**src/rtl/vdot_operand_loader.sv**
```systemverilog
// Operand loader for the 16-lane vector dot-product stage: assembles A/B vectors beat by beat,
// launches the stage, captures the result. Optional `VDOT_LOAD_LAST_EN adds the in_last early-end port.
module vdot_operand_loader #(
    parameter int TIMEOUT = 15
) (
    input  logic         clk,
    input  logic         rst_n,
    input  logic         in_valid,
    output logic         in_ready,
    input  logic [15:0]  in_a,
    input  logic [15:0]  in_b,
`ifdef VDOT_LOAD_LAST_EN
    input  logic         in_last,
`endif
    output logic [255:0] dot_a,
    output logic [255:0] dot_b,
    output logic         dot_start,
    input  logic         dot_done,
    input  logic [15:0]  dot_out,
    input  logic         dot_v,
    output logic         res_valid,
    input  logic         res_ready,
    output logic [15:0]  res_data,
    output logic         res_v,
    output logic         res_err
);

    typedef enum logic [1:0] {
        FILL   = 2'd0,
        LAUNCH = 2'd1,
        HOLD   = 2'd2
    } state_t;

    localparam logic [7:0] TMO_LIMIT = 8'(TIMEOUT);

    state_t         state_r;
    logic [4:0]     cnt_r;
    logic [7:0]     tmo_r;
    logic [255:0]   a_r;
    logic [255:0]   b_r;
    logic           in_ready_r;
    logic           dot_start_r;
    logic           res_valid_r;
    logic [15:0]    res_data_r;
    logic           res_v_r;
    logic           res_err_r;
    logic           accept_s;
    logic           last_s;

    // Beat acceptance and end-of-fill detection
    always_comb begin
        accept_s = in_valid & in_ready_r & (state_r == FILL);
`ifdef VDOT_LOAD_LAST_EN
        last_s   = (cnt_r == 5'd15) | in_last;
`else
        last_s   = (cnt_r == 5'd15);
`endif
    end

    // Control FSM with registered handshake outputs and lane/result storage
    always_ff @(posedge clk or negedge rst_n) begin
        if (!rst_n) begin
            state_r     <= FILL;
            cnt_r       <= 5'd0;
            tmo_r       <= 8'd0;
            a_r         <= 256'd0;
            b_r         <= 256'd0;
            in_ready_r  <= 1'b1;
            dot_start_r <= 1'b0;
            res_valid_r <= 1'b0;
            res_data_r  <= 16'd0;
            res_v_r     <= 1'b0;
            res_err_r   <= 1'b0;
        end else begin
            case (state_r)
                FILL: begin
                    if (accept_s) begin
                        a_r[{cnt_r[3:0], 4'b0000} +: 16] <= in_a;
                        b_r[{cnt_r[3:0], 4'b0000} +: 16] <= in_b;
                        cnt_r <= cnt_r + 5'd1;
                        if (last_s) begin
                            state_r     <= LAUNCH;
                            in_ready_r  <= 1'b0;
                            dot_start_r <= 1'b1;
                        end else begin
                            state_r     <= FILL;
                        end
                    end else begin
                        state_r <= FILL;
                    end
                end
                LAUNCH: begin
                    tmo_r <= tmo_r + 8'd1;
                    // A done in the final allowed cycle still beats the abort
                    if (dot_done) begin
                        state_r     <= HOLD;
                        dot_start_r <= 1'b0;
                        res_valid_r <= 1'b1;
                        res_data_r  <= dot_out;
                        res_v_r     <= dot_v;
                        res_err_r   <= 1'b0;
                    end else if ((tmo_r + 8'd1) == TMO_LIMIT) begin
                        state_r     <= HOLD;
                        dot_start_r <= 1'b0;
                        res_valid_r <= 1'b1;
                        res_data_r  <= 16'd0;
                        res_v_r     <= 1'b0;
                        res_err_r   <= 1'b1;
                    end else begin
                        state_r <= LAUNCH;
                    end
                end
                HOLD: begin
                    if (res_ready) begin
                        state_r     <= FILL;
                        cnt_r       <= 5'd0;
                        tmo_r       <= 8'd0;
                        a_r         <= 256'd0;
                        b_r         <= 256'd0;
                        res_valid_r <= 1'b0;
                        in_ready_r  <= 1'b1;
                    end else begin
                        state_r <= HOLD;
                    end
                end
                default: begin
                    state_r     <= FILL;
                    cnt_r       <= 5'd0;
                    tmo_r       <= 8'd0;
                    a_r         <= 256'd0;
                    b_r         <= 256'd0;
                    in_ready_r  <= 1'b1;
                    dot_start_r <= 1'b0;
                    res_valid_r <= 1'b0;
                end
            endcase
        end
    end

    assign in_ready  = in_ready_r;
    assign dot_a     = a_r;
    assign dot_b     = b_r;
    assign dot_start = dot_start_r;
    assign res_valid = res_valid_r;
    assign res_data  = res_data_r;
    assign res_v     = res_v_r;
    assign res_err   = res_err_r;

endmodule

```
**config.mk**
```make
export PLATFORM = ihp-sg13g2
export DESIGN_NAME = vdot_operand_loader
export DESIGN_NICKNAME = d
export VERILOG_FILES = /design/src/rtl/vdot_operand_loader.sv
export SDC_FILE = /design/constraint.sdc
export NUM_CORES = 1
export LEC_CHECK = 0
export ABC_AREA = 1
export BUFFER_PORTS_ARGS = -buffer_cell sg13g2_buf_2
export CAP_MARGIN = 20
export CORE_MARGIN = 20
export CORE_UTILIZATION = 35
export CTS_CLUSTER_SIZE = 5
export DETAILED_ROUTE_END_ITERATION = 10
export GPL_TIMING_DRIVEN = 0
export PLACE_DENSITY = 0.69
export SLEW_MARGIN = 20
export SYNTH_ARGS = -nofsm -noshare
export SYNTH_HDL_FRONTEND = slang
export SYNTH_SLANG_ARGS = --single-unit
```
**constraint.sdc**
```tcl
create_clock -name clk -period 2 [get_ports clk]
set_clock_uncertainty 0.2 [all_clocks]
set_input_delay 0.3 -clock clk [delete_from_list [all_inputs] [get_ports clk]]
set_output_delay 0.3 -clock clk [all_outputs]
set_load 0.005 [all_outputs]
```
==> out/summary.json, run 1 <==
{
  "ys_top_cells_by_count": {"value": "593 x sg13g2_nand2_1, 548 x sg13g2_dfrbpq_1, 543 x sg13g2_o21ai_1, 187 x sg13g2_inv_1, 90 x sg13g2_nand3_1"},
  "yosysSeqAreaShare": {"value": 0.6256},
  "ant_nets": {"value": 0},
  "tritoncts_num_sinks": {"value": 548},
  "cts.path.max_buffers": {"value": 3},
  "placementRows": {"value": 91},
  "routed_via_density": {"value": 6.221},
  "synthMuxAreaShare": {"value": 0},
  "finalSetupTns": {"value": 0, "unit": "ns"},
  "synth-compound-area-share": {"value": 0.1199},
  "syn-instance-count": {"value": 2366},
  "die_width": {"value": 390.2, "unit": "um"},
  "initial_utilization": {"value": 0.3565},
  "timing.critical_path.to_type": {"value": "flop"},
  "portion_of_the_clock_cycle_consumed_by_the_worst_path_in_the_final_layout": {"value": 0.9821},
  "drive_above_1_share": {"value": 0.3078},
  "run_status": {"value": "complete, but fails checks"},
  "p_sw": {"value": 4383, "unit": "uW"},
  "hold-path-cell-count": {"value": 2},
  "finalInstanceArea": {"value": 57970, "unit": "sq um"},
  "cts_tree": {"value": "done"},
  "netlist_area": {"value": 42910, "unit": "sq um"},
  "power_density": {"value": 490.7, "unit": "nW/um^2"},
  "cts.clk_slew.worst_paths": {"value": 0.02, "unit": "ns"},
  "placedInstanceArea": {"value": 50050, "unit": "sq um"},
  "routability_congestion": {"value": 0.6285},
  "holdCritPathClass": {"value": "flop to flop"},
  "switching_share": {"value": 0.1541},
  "power.static_leakage": {"value": 4.389, "unit": "uW"},
  "synthMostInstantiatedCell": {"value": "sg13g2_nand2_1"},
  "core_region_area": {"value": 120400, "unit": "sq um"},
  "violations_in_the_final_reports": {"value": "max-fanout violations"},
  "final.min_clock_period": {"value": 1.964, "unit": "ns"},
  "max_cap_viol_count": {"value": 0},
  "num-nets-final": {"value": 3474},
  "cts-root-buf": {"value": "sg13g2_buf_16"},
  "critPathKind": {"value": "primary input to flop"},
  "maxSlewViolCount": {"value": 0},
  "reg2regPathDepth": {"value": 16},
  "max_slew.worst_pin.slew": {"value": 0.3216, "unit": "ns"},
  "data_arrival_at_the_endpoint_of_the_critical_path": {"value": 2.01, "unit": "ns"},
  "synth-main-ff-cell": {"value": "sg13g2_dfrbpq_1"},
  "cts_htree_levels": {"value": 4},
  "die_y": {"value": 390.2, "unit": "um"},
  "dr.first_iter.drc_count": {"value": 1469},
  "fanout_violations": {"value": 1},
  "vias": {"value": 21283},
  "postRouteWirelength": {"value": 144600, "unit": "um"},
  "timing.critical_path.from_type": {"value": "primary input"},
  "combPwrFrac": {"value": 0.020},
  "cellInternalPower": {"value": 24060, "unit": "uW"},
  "setup-violations-final": {"value": 0},
  "timing.final.hold_violations": {"value": 0},
  "grt_use_total": {"value": 0.1195},
  "n_antenna_cell": {"value": 0},
  "worst_slew_margin_rel": {"value": 0.8718},
  "router_iterations_before_antenna_repair": {"value": 4},
  "grt_pass1_vias": {"value": 21295},
  "routed_wire_length_per_instance": {"value": 42.28, "unit": "um"},
  "synth-warning-count": {"value": 1},
  "yosys.area_share.simple": {"value": 0.1551},
  "post_synthesis_register_bit_count": {"value": 548},
  "largest_family_of_logic_cells_by_synthesized_area": {"value": "simple AND/OR/NAND/NOR gates"},
  "synth_nets": {"value": 2420},
  "share_of_power_burned_in_registers": {"value": 0.512},
  "max-vdd-ir-drop": {"value": 0.02335, "unit": "V"},
  "initial_antenna_violation_count": {"value": 0},
  "worst_skew_pair.late_latency": {"value": 0.38, "unit": "ns"},
  "post_synth.cell_area_avg": {"value": 18.14, "unit": "sq um"},
  "tapcell.inserted": {"value": 0},
  "yosys.area.top_type_share": {"value": 0.6256},
  "worstPathMaxFanout": {"value": 8},
  "grt_max_degree": {"value": 17},
  "yosys.cell_types.count": {"value": 25},
  "grt_first_pass_wirelength": {"value": 197100, "unit": "um"},
  "detail_route.drc_violations": {"value": 0},
  "post_synth_xor_area_fraction": {"value": 0.001015},
  "clock.fmax": {"value": 509.1, "unit": "MHz"},
  "syn2layout_area_growth": {"value": 35.09, "unit": "%"},
  "power_frac_clock": {"value": 0.468},
  "grt_setup_unrepaired": {"value": "true"},
  "num_ports": {"value": 587},
  "synth.top_cells.by_area": {"value": "sg13g2_dfrbpq_1 63%, sg13g2_o21ai_1 11%, sg13g2_nand2_1 10%"},
  "critPathRequiredTime": {"value": 2.05, "unit": "ns"},
  "synth.largest_area_cell": {"value": "sg13g2_dfrbpq_1"},
  "dp_hpwl": {"value": 110900, "unit": "um"},
  "grt_total_ovfl": {"value": 0},
  "cts_buffers": {"value": 127},
  "fp.dieArea": {"value": 152200, "unit": "sq um"},
  "port_buffers": {"value": 586}
}
flip-flops by register name (all words and copies together), names as in the netlist:
name / flops
dot_a: 256
dot_b: 256
res_data: 16
tmo_r: 8
cnt_r: 5
state_r: 2
dot_start: 1
in_ready: 1
res_err: 1
res_v: 1
res_valid: 1
logic make-up (layout without fill, tap and decap cells):
logic type	after synthesis	after routing
AOI/OAI and AO/OA	562	562
buffers and inverters	413	1468
DFF	548	548
and+or+nand+nor	840	840
xor gates and xnor gates	3	3
worst max-delay path: stages:
cell	delay (ns)
sg13g2_dlygate4sd3_1	0.35
sg13g2_buf_2	0.07
sg13g2_nand4_1	0.13
sg13g2_buf_4	0.11
sg13g2_nand2_2	0.04
sg13g2_buf_8	0.08
sg13g2_inv_4	0.04
sg13g2_buf_16	0.08
sg13g2_buf_8	0.09
sg13g2_nor2_2	0.07
sg13g2_buf_8	0.08
sg13g2_buf_1	0.12
sg13g2_buf_4	0.13
sg13g2_buf_1	0.20
sg13g2_o21ai_1	0.10
metal layers:
layer / wire [um] / track usage
Metal2: 71600 / 0.2795
Metal3: 67740 / 0.2012
Metal4: 5227 / 0.005057
Metal5: 57 / 0
worst paths after layout:
kind,start,end,slack [ns]
setup / recovery,in_valid,dot_b[68],0.04
hold / removal,dot_b[152],dot_b[152],0.08
setup reg to reg,state_r[0],dot_b[68],0.04
hold reg to reg,dot_b[152],dot_b[152],0.08
max in group asynchronous,rst_n,dot_a[156],0.39
min in group asynchronous,rst_n,dot_b[231],0.40
power groups by stage:
stage | Sequential (uW) | Clock, uW | Combinational, uW
5_1_grt | 14600 | 13800 | 628
6_report | 14600 | 13300 | 579
3_3_place_gp | 14900 | 0 | 423
4_1_cts | 14600 | 13300 | 554
3_5_place_dp | 14700 | 0 | 483
2_1_floorplan | 14700 | 0 | 83.1
what timing repair did:
action,4_1_cts,5_1_grt
pin swaps,6,29
hold buffers,50,2
endpoints found under the hold margin,114,2
setup buffers,13,24
setup endpoints to repair,444,373
resized for setup,64,115
cells in the final DEF, fill, tap and decap left out:
master,n
sg13g2_nand4_1,66
sg13g2_dlygate4sd3_1,52
sg13g2_xnor2_1,3
sg13g2_buf_16,136
sg13g2_o21ai_1,543
sg13g2_buf_1,225
sg13g2_nor2_1,38
sg13g2_nor4_1,1
sg13g2_buf_8,86
sg13g2_inv_1,186
sg13g2_dfrbpq_2,2
sg13g2_nor2b_1,1
sg13g2_nand2_2,15
sg13g2_buf_2,678
sg13g2_nand3b_1,1
sg13g2_buf_4,84
sg13g2_nor2_2,18
sg13g2_inv_4,8
sg13g2_nor3_1,15
sg13g2_a21oi_1,10
sg13g2_nor2b_2,1
sg13g2_nand3_1,90
sg13g2_a21oi_2,9
sg13g2_dfrbpq_1,546
sg13g2_nor3_2,3
sg13g2_inv_2,13
sg13g2_nand2_1,591
cell type report:
type / instances / area (sq um)
multi-input combinational: 1405 / 11880
sequential: 548 / 26850
clock buffer: 129 / 5851
clock inverter: 1 / 7.258
timing repair buffer: 926 / 8894
inverter: 206 / 1187
fill: 6733 / 62390
buffer: 206 / 3304
per-stage QoR:
| step | power, uW | utilization | hold WS, ns | setup WS, ns | cells |
|---|---|---|---|---|---|
| floorplan | 14750 | - | 0.06659 | 0.4146 | 2366 |
| global placement | 15370 | 0.4007 | 0.07596 | -5.540 | 2952 |
| detailed placement | 15140 | 0.4158 | 0.07911 | -0.7942 | 3203 |
| CTS | 28450 | 0.4745 | 0.01102 | 0.0002602 | 3396 |
| global route | 28980 | 0.4816 | 0.07634 | -0.01980 | 3421 |
| finish | 28450 | 0.4816 | 0.08348 | 0.03581 | 3421 |
No activity file was read; power rests on OpenSTA's default activity.
==> run 2: changes to the inputs <==
--- a/config.mk
+++ b/config.mk
@@ -14,6 +14,7 @@
 export DETAILED_ROUTE_END_ITERATION = 10
 export GPL_TIMING_DRIVEN = 0
 export PLACE_DENSITY = 0.69
+export REMOVE_ABC_BUFFERS = 1
 export SLEW_MARGIN = 20
 export SYNTH_ARGS = -nofsm -noshare
 export SYNTH_HDL_FRONTEND = slang
==> run 2 against run 1 <==
  * The run still ends with max-fanout violations unresolved
  * Cell area down 1.9%
  * Critical path depth down 2
  * Register-to-register slack better by 0.06 ns
  * Non-clock buffer count down 54
  * Setup slack better by 0.058 ns
  * Power up 0.44%
  * Fmax up 3.0%
  * Largest cell class unchanged
  * Largest power group unchanged
==> out/summary.json, run 2 (same netlist as run 1, synthesis figures left out) <==
{
  "cts_htree_levels": {"value": 4, "change": "unchanged"},
  "tritoncts_num_sinks": {"value": 548, "change": "unchanged"},
  "critPathRequiredTime": {"value": 2.01, "unit": "ns", "change": "-0.04 ns"},
  "final.min_clock_period": {"value": 1.907, "unit": "ns", "change": "-0.05754 ns"},
  "worstPathMaxFanout": {"value": 8, "change": "unchanged"},
  "syn2layout_area_growth": {"value": 32.48, "unit": "%"},
  "multi_input_area": {"value": 11970, "unit": "sq um", "change": "+0.76%"},
  "max-vdd-ir-drop": {"value": 0.02856, "unit": "V", "change": "+22%"},
  "max_cap_viol_count": {"value": 0, "change": "unchanged"},
  "max_slew.worst_pin.slew": {"value": 0.3752, "unit": "ns", "change": "+0.05361 ns"},
  "router_iterations_before_antenna_repair": {"value": 5, "change": "+1"},
  "fanout_violations": {"value": 1, "change": "unchanged"},
  "placedInstanceArea": {"value": 47790, "unit": "sq um", "change": "-4.5%"},
  "critical-path-slowest-cell": {"value": "sg13g2_dfrbpq_1"},
  "routed_via_density": {"value": 6.328, "change": "+1.7%"},
  "setup-violations-final": {"value": 0, "change": "unchanged"},
  "critical_path.most_common_cell": {"value": "sg13g2_buf_2"},
  "crit_family": {"value": "buffers and inverters"},
  "dpl.cell_count": {"value": 3103, "change": "-3.1%"},
  "cts_tree": {"value": "done"},
  "critPathKind": {"value": "flop to flop"},
  "n_antenna_cell": {"value": 0, "change": "unchanged"},
  "portion_of_the_clock_cycle_consumed_by_the_worst_path_in_the_final_layout": {"value": 0.9533, "change": "-0.02877"},
  "grt_total_ovfl": {"value": 0, "change": "unchanged"},
  "die_y": {"value": 390.2, "unit": "um", "change": "unchanged"},
  "timing.critical_path.from_type": {"value": "flop"},
  "vias": {"value": 21305, "change": "+0.10%"},
  "tapcell.inserted": {"value": 0, "change": "unchanged"},
  "routability_congestion": {"value": 0.6141, "change": "-2.3%"},
  "grt_setup_unrepaired": {"value": "true"},
  "initial_antenna_violation_count": {"value": 1, "change": "+1"},
  "layout.cells.most_common": {"value": "sg13g2_buf_2"},
  "num_ports": {"value": 587, "change": "unchanged"},
  "grt_first_pass_wirelength": {"value": 198300, "unit": "um", "change": "+0.62%"},
  "grt_pass1_vias": {"value": 21187, "change": "-0.51%"},
  "data_arrival_at_the_endpoint_of_the_critical_path": {"value": 1.92, "unit": "ns", "change": "-0.09 ns"},
  "worst_skew_pair.late_latency": {"value": 0.35, "unit": "ns", "change": "-0.03 ns"},
  "grt_use_total": {"value": 0.1196, "change": "about the same"},
  "detail_route.drc_violations": {"value": 0, "change": "unchanged"},
  "worst_slew_margin_rel": {"value": 0.8504, "change": "-0.02138"},
  "grt_max_degree": {"value": 17, "change": "unchanged"},
  "finalInstanceArea": {"value": 56850, "unit": "sq um", "change": "-1.9%"},
  "run_status": {"value": "complete, but fails checks"},
  "timing.critical_path.to_type": {"value": "flop"},
  "ordered_cell_list_for_the_critical_path": {"value": "nand2_2 -> buf_2 -> nor2_1 -> inv_1 -> nor2_1 -> o21ai_1 -> buf_2 -> nor2_2 -> inv_2 -> buf_1 -> buf_4 -> buf_2 -> o21ai_1"},
  "routed_wire_length_per_instance": {"value": 43.10, "unit": "um", "change": "+2.0%"},
  "power.static_leakage": {"value": 4.441, "unit": "uW", "change": "+1.2%"},
  "holdCritPathClass": {"value": "flop to flop"},
  "cts_buffers": {"value": 127, "change": "unchanged"},
  "drive_above_1_share": {"value": 0.3000, "change": "-0.007834"},
  "crit_buf_inv": {"value": 7, "change": "-4"},
  "ff_latch_area": {"value": 26850, "unit": "sq um", "change": "about the same"},
  "num-nets-final": {"value": 3420, "change": "-1.6%"},
  "cts.path.max_buffers": {"value": 3, "change": "unchanged"},
  "final_cells": {"value": 3367, "change": "-1.6%"},
  "power_density": {"value": 502.6, "unit": "nW/um^2", "change": "+2.4%"},
  "dr.first_iter.drc_count": {"value": 1724, "change": "+17%"},
  "placementRows": {"value": 91, "change": "unchanged"},
  "die_width": {"value": 390.2, "unit": "um", "change": "unchanged"},
  "violations_in_the_final_reports": {"value": "max-fanout violations"},
  "cts.clk_slew.worst_paths": {"value": 0.02, "unit": "ns", "change": "about the same"},
  "clock.fmax": {"value": 524.5, "unit": "MHz", "change": "+3.0%"},
  "nFillCells": {"value": 6802, "change": "+1.0%"},
  "final_cell_mix": {"value": "687 x sg13g2_buf_2, 592 x sg13g2_nand2_1, 545 x sg13g2_dfrbpq_1"},
  "finalSetupTns": {"value": 0, "unit": "ns", "change": "unchanged"},
  "dp_hpwl": {"value": 107900, "unit": "um", "change": "-2.7%"},
  "fp.dieArea": {"value": 152200, "unit": "sq um", "change": "unchanged"},
  "postRouteWirelength": {"value": 145100, "unit": "um", "change": "+0.34%"},
  "cts-root-buf": {"value": "sg13g2_buf_16"},
  "critical-path-max-stage-delay": {"value": 0.24, "unit": "ns", "change": "-0.11 ns"},
  "maxSlewViolCount": {"value": 0, "change": "unchanged"},
  "core_region_area": {"value": 120400, "unit": "sq um", "change": "unchanged"},
  "ant_nets": {"value": 0, "change": "unchanged"},
  "port_buffers": {"value": 586, "change": "unchanged"},
  "initial_utilization": {"value": 0.3565, "change": "unchanged"},
  "timing.final.hold_violations": {"value": 0, "change": "unchanged"}
}
[run 2: cell types whose count changed in the layout (fill, tap and decap cells not counted), sizes merged]
cell	before	now
dlygate4sd3	52	51
buf	1209	1156
[run 2: routing by layer]
metal | up-vias | routed length (um) | global-route usage | share of wire
Metal1 | 10158 | - | - | -
Metal2 | 10376 | 72630 | 0.2881 | 0.50
Metal3 | 761 | 67140 | 0.1979 | 0.46
Metal4 | 10 | 5289 | 0.0008473 | 0.036
Metal5 | - | 72 | 0 | 0.00050
[run 2: layout make-up]
| type | count | area share |
|---|---|---|
| clock buffer | 129 | 0.1029 |
| timing repair buffer | 1078 | 0.1933 |
| clock inverter | 1 | 0.0001277 |
| multi-input combinational | 1405 | 0.2106 |
| sequential | 548 | 0.4723 |
| inverter | 206 | 0.02081 |
[run 2: path summary, 6_finish.rpt]
| kind | start | end | slack, ns | cells after the start |
|---|---|---|---|---|
| max in group asynchronous | rst_n | dot_a[40] | 0.22 | 6 |
| min reg2reg | dot_b[148] | dot_b[148] | 0.08 | 2 |
| min | dot_b[148] | dot_b[148] | 0.08 | 2 |
| max reg2reg | cnt_r[0] | dot_a[241] | 0.09 | 13 |
| max | cnt_r[0] | dot_a[241] | 0.09 | 13 |
| min in group asynchronous | rst_n | dot_b[2] | 0.49 | 3 |
[run 2: worst reg2reg max path, delay by kind of cell (launching register included)]
| kind | cells | stage delay, ns |
|---|---|---|
| flops | 1 | 0.24 |
| buf+inv | 7 | 0.77 |
| simple gates | 4 | 0.33 |
| compound gates | 2 | 0.20 |
[run 2: power breakdown]
| part | switching, uW | total, uW | internal (uW) |
|---|---|---|---|
| Combinational | 416 | 664 | 248 |
| Sequential | 6.22 | 14600 | 14600 |
| Clock | 4020 | 13400 | 9330 |
| Total | 4440 | 28600 | 24100 |
[run 2: metrics by stage]
stage                     total power [uW]  hold WS (ns)  setup slack [ns]    util
after CTS                            28570       0.08692         0.0004001  0.4694
after floorplan                      14740       0.06788            -1.206       -
after detailed placement             15130       0.07995            -1.179  0.3970
after global routing                 29060       0.09607         -0.006778  0.4723
final                                28570       0.08290           0.09335  0.4723
after global placement               15360       0.07697            -5.750  0.3754
[run 2: repair_timing]
| action | CTS | global route |
|---|---|---|
| endpoints found under the hold margin | 116 | 0 |
| pin swaps | 40 | 7 |
| hold buffers | 51 | 0 |
| endpoints found under the setup margin | 505 | 375 |
| gates resized for setup | 147 | 89 |
| setup buffers | 89 | 11 |
==> run 3: changes to the inputs <==
--- a/config.mk
+++ b/config.mk
@@ -9,11 +9,10 @@
 export BUFFER_PORTS_ARGS = -buffer_cell sg13g2_buf_2
 export CAP_MARGIN = 20
 export CORE_MARGIN = 20
-export CORE_UTILIZATION = 35
+export CORE_UTILIZATION = 54
 export CTS_CLUSTER_SIZE = 5
 export DETAILED_ROUTE_END_ITERATION = 10
-export GPL_TIMING_DRIVEN = 0
-export PLACE_DENSITY = 0.69
+export PLACE_DENSITY = 0.94
 export REMOVE_ABC_BUFFERS = 1
 export SLEW_MARGIN = 20
 export SYNTH_ARGS = -nofsm -noshare
==> run 3 against run 2 <==
  * The run still ends with max-fanout violations unresolved
  * Die area shrank 32%
  * Final cell count fell by 0.18%
  * Combinational power fell by 17%
  * Cell area shrank 2.5%
==> out/summary.json, run 3 (same netlist as run 1, synthesis figures left out) <==
{
  "num_ports": {"value": 587, "change": "unchanged"},
  "initial_antenna_violation_count": {"value": 0, "change": "-1"},
  "timing.critical_path.to_type": {"value": "flop"},
  "portion_of_the_clock_cycle_consumed_by_the_worst_path_in_the_final_layout": {"value": 0.9881, "change": "+0.03477"},
  "run_status": {"value": "complete, but fails checks"},
  "timing.critical_path.from_type": {"value": "flop"},
  "routability_congestion": {"value": 0.6080, "change": "-0.99%"},
  "ant_nets": {"value": 0, "change": "unchanged"},
  "syn2layout_area_growth": {"value": 29.16, "unit": "%"},
  "max_slew.worst_pin.slew": {"value": 0.3392, "unit": "ns", "change": "-0.03602 ns"},
  "violations_in_the_final_reports": {"value": "max-fanout violations"},
  "worst_skew_pair.late_latency": {"value": 0.34, "unit": "ns", "change": "about the same"},
  "tritoncts_num_sinks": {"value": 548, "change": "unchanged"},
  "max_cap_viol_count": {"value": 0, "change": "unchanged"},
  "maxSlewViolCount": {"value": 0, "change": "unchanged"},
  "dpl.cell_count": {"value": 3160, "change": "+1.8%"},
  "die_y": {"value": 321.9, "unit": "um", "change": "-17%"},
  "grt_total_ovfl": {"value": 0, "change": "unchanged"},
  "worstPathMaxFanout": {"value": 8, "change": "unchanged"},
  "critical-path-slowest-cell": {"value": "sg13g2_buf_1"},
  "holdCritPathClass": {"value": "flop to flop"},
  "fp.dieArea": {"value": 103600, "unit": "sq um", "change": "-32%"},
  "vias": {"value": 23874, "change": "+12%"},
  "power.static_leakage": {"value": 1.932, "unit": "uW", "change": "-57%"},
  "ordered_cell_list_for_the_critical_path": {"value": "inv_2 -> nand2_2 -> nor2_1 -> buf_1 -> buf_1 -> nor2_1 -> buf_1 -> nand2_1 -> o21ai_1"},
  "router_iterations_before_antenna_repair": {"value": 5, "change": "unchanged"},
  "final.min_clock_period": {"value": 1.976, "unit": "ns", "change": "+0.06955 ns"},
  "max-vdd-ir-drop": {"value": 0.01234, "unit": "V", "change": "-57%"},
  "detail_route.drc_violations": {"value": 0, "change": "unchanged"},
  "final_cell_mix": {"value": "651 x sg13g2_buf_2, 593 x sg13g2_nand2_1, 547 x sg13g2_dfrbpq_1"},
  "timing.final.hold_violations": {"value": 0, "change": "unchanged"},
  "critical_path.most_common_cell": {"value": "sg13g2_buf_1"},
  "num-nets-final": {"value": 3414, "change": "-0.18%"},
  "power_density": {"value": 515.1, "unit": "nW/um^2", "change": "+2.5%"},
  "routed_via_density": {"value": 7.103, "change": "+12%"},
  "critPathRequiredTime": {"value": 1.99, "unit": "ns", "change": "-0.02 ns"},
  "fanout_violations": {"value": 1, "change": "unchanged"},
  "cts_htree_levels": {"value": 4, "change": "unchanged"},
  "die_width": {"value": 321.9, "unit": "um", "change": "-17%"},
  "final_cells": {"value": 3361, "change": "-0.18%"},
  "clock.fmax": {"value": 506.0, "unit": "MHz", "change": "-3.5%"},
  "setup-violations-final": {"value": 0, "change": "unchanged"},
  "port_buffers": {"value": 586, "change": "unchanged"},
  "worst_hold_slack": {"value": 0.08241, "unit": "ns", "change": "-0.0004863 ns"},
  "initial_utilization": {"value": 0.5529, "change": "+0.1964"},
  "dr.first_iter.drc_count": {"value": 2582, "change": "+50%"},
  "routed_wire_length_per_instance": {"value": 43.11, "unit": "um", "change": "about the same"},
  "placementRows": {"value": 73, "change": "-20%"},
  "crit_family": {"value": "buffers and inverters"},
  "grt_pass1_vias": {"value": 22154, "change": "+4.6%"},
  "dp_hpwl": {"value": 96590, "unit": "um", "change": "-10%"},
  "data_arrival_at_the_endpoint_of_the_critical_path": {"value": 1.96, "unit": "ns", "change": "+0.04 ns"},
  "critical-path-max-stage-delay": {"value": 0.30, "unit": "ns", "change": "+0.06 ns"},
  "postRouteWirelength": {"value": 144900, "unit": "um", "change": "-0.16%"},
  "cts_tree": {"value": "done"},
  "core_region_area": {"value": 77620, "unit": "sq um", "change": "-36%"},
  "worst_slew_margin_rel": {"value": 0.8647, "change": "+0.01437"},
  "tapcell.inserted": {"value": 0, "change": "unchanged"},
  "cts-root-buf": {"value": "sg13g2_buf_16"},
  "cts.clk_slew.worst_paths": {"value": 0.02, "unit": "ns", "change": "about the same"},
  "drive_above_1_share": {"value": 0.2580, "change": "-0.04201"},
  "grt_use_total": {"value": 0.1748, "change": "+0.05527"},
  "layout.cells.most_common": {"value": "sg13g2_buf_2"},
  "cts_buffers": {"value": 127, "change": "unchanged"},
  "n_antenna_cell": {"value": 0, "change": "unchanged"},
  "grt_max_degree": {"value": 17, "change": "unchanged"},
  "cts.path.max_buffers": {"value": 3, "change": "unchanged"},
  "crit_buf_inv": {"value": 4, "change": "-3"},
  "grt_setup_unrepaired": {"value": "true"},
  "critPathKind": {"value": "flop to flop"},
  "grt_first_pass_wirelength": {"value": 199700, "unit": "um", "change": "+0.72%"}
}
-- run 3: changes by cell type in the layout (fill, tap and decap cells not counted), moves of 20 or more --
cell           before  now
sg13g2_buf_4       34   14
sg13g2_nor2_2      42   16
sg13g2_buf_1      240  347
sg13g2_buf_8       60   11
sg13g2_buf_2      687  651
sg13g2_nor2_1      14   40
-- run 3: final timing paths --
path,start,endpoint,slack [ns],cells after the start
min in group asynchronous,rst_n,dot_a[83],0.19,2
max reg2reg,cnt_r[2],dot_a[30],0.02,9
max in group asynchronous,rst_n,dot_a[141],0.73,4
min reg2reg,dot_a[85],dot_a[85],0.08,2
min,dot_a[85],dot_a[85],0.08,2
max,cnt_r[2],dot_a[30],0.02,9
-- run 3: tightest hold or removal path, stage by stage (launching register included) --
cell             delay (ns)
sg13g2_dfrbpq_1        0.17
sg13g2_nand2_1         0.04
sg13g2_o21ai_1         0.04
-- run 3: through the flow --
| stage | total power (uW) | cell area (sq um) | setup TNS (ns) | util | setup slack (ns) |
|---|---|---|---|---|---|
| after floorplan | 14740 | 39870 | -261.82 | - | -1.206 |
| after global routing | 28840 | 55430 | -0.1661 | 0.7142 | -0.02974 |
| after detailed placement | 15120 | 48460 | -0.05202 | 0.6244 | -0.05202 |
| final | 28550 | 55430 | 0 | 0.7142 | 0.02380 |
| after global placement | 15110 | 48460 | 0 | 0.6244 | 0.1038 |
| after CTS | 28350 | 55140 | 0 | 0.7104 | 0.002319 |
-- run 3: cell type report --
type,count,area [sq um]
Clock buffer,129,5851
Fill cell,2930,22190
Multi-Input combinational cell,1405,11860
Inverter,206,1178
Sequential cell,548,26850
Clock inverter,1,7.258
Timing Repair Buffer,1072,9687
-- run 3: report_power, final --
part           switching, uW  internal [uW]  total [uW]
Combinational            389            164         553
Clock                   4100           9330       13400
Sequential              9.01          14600       14600
Total                   4500          24000       28500
-- run 3: routing by layer --
metal / routed length (um) / global-route usage
Metal2: 65710 / 0.4208
Metal3: 60850 / 0.2587
Metal4: 17940 / 0.03953
Metal5: 397 / 0.001060
-- run 3: timing repair --
action	4_1_cts	5_1_grt
gates resized for setup	3	19
setup buffers	1	21
setup endpoints to repair	3	187
hold buffers	49	0
pin swaps	1	10
endpoints found under the hold margin	105	0
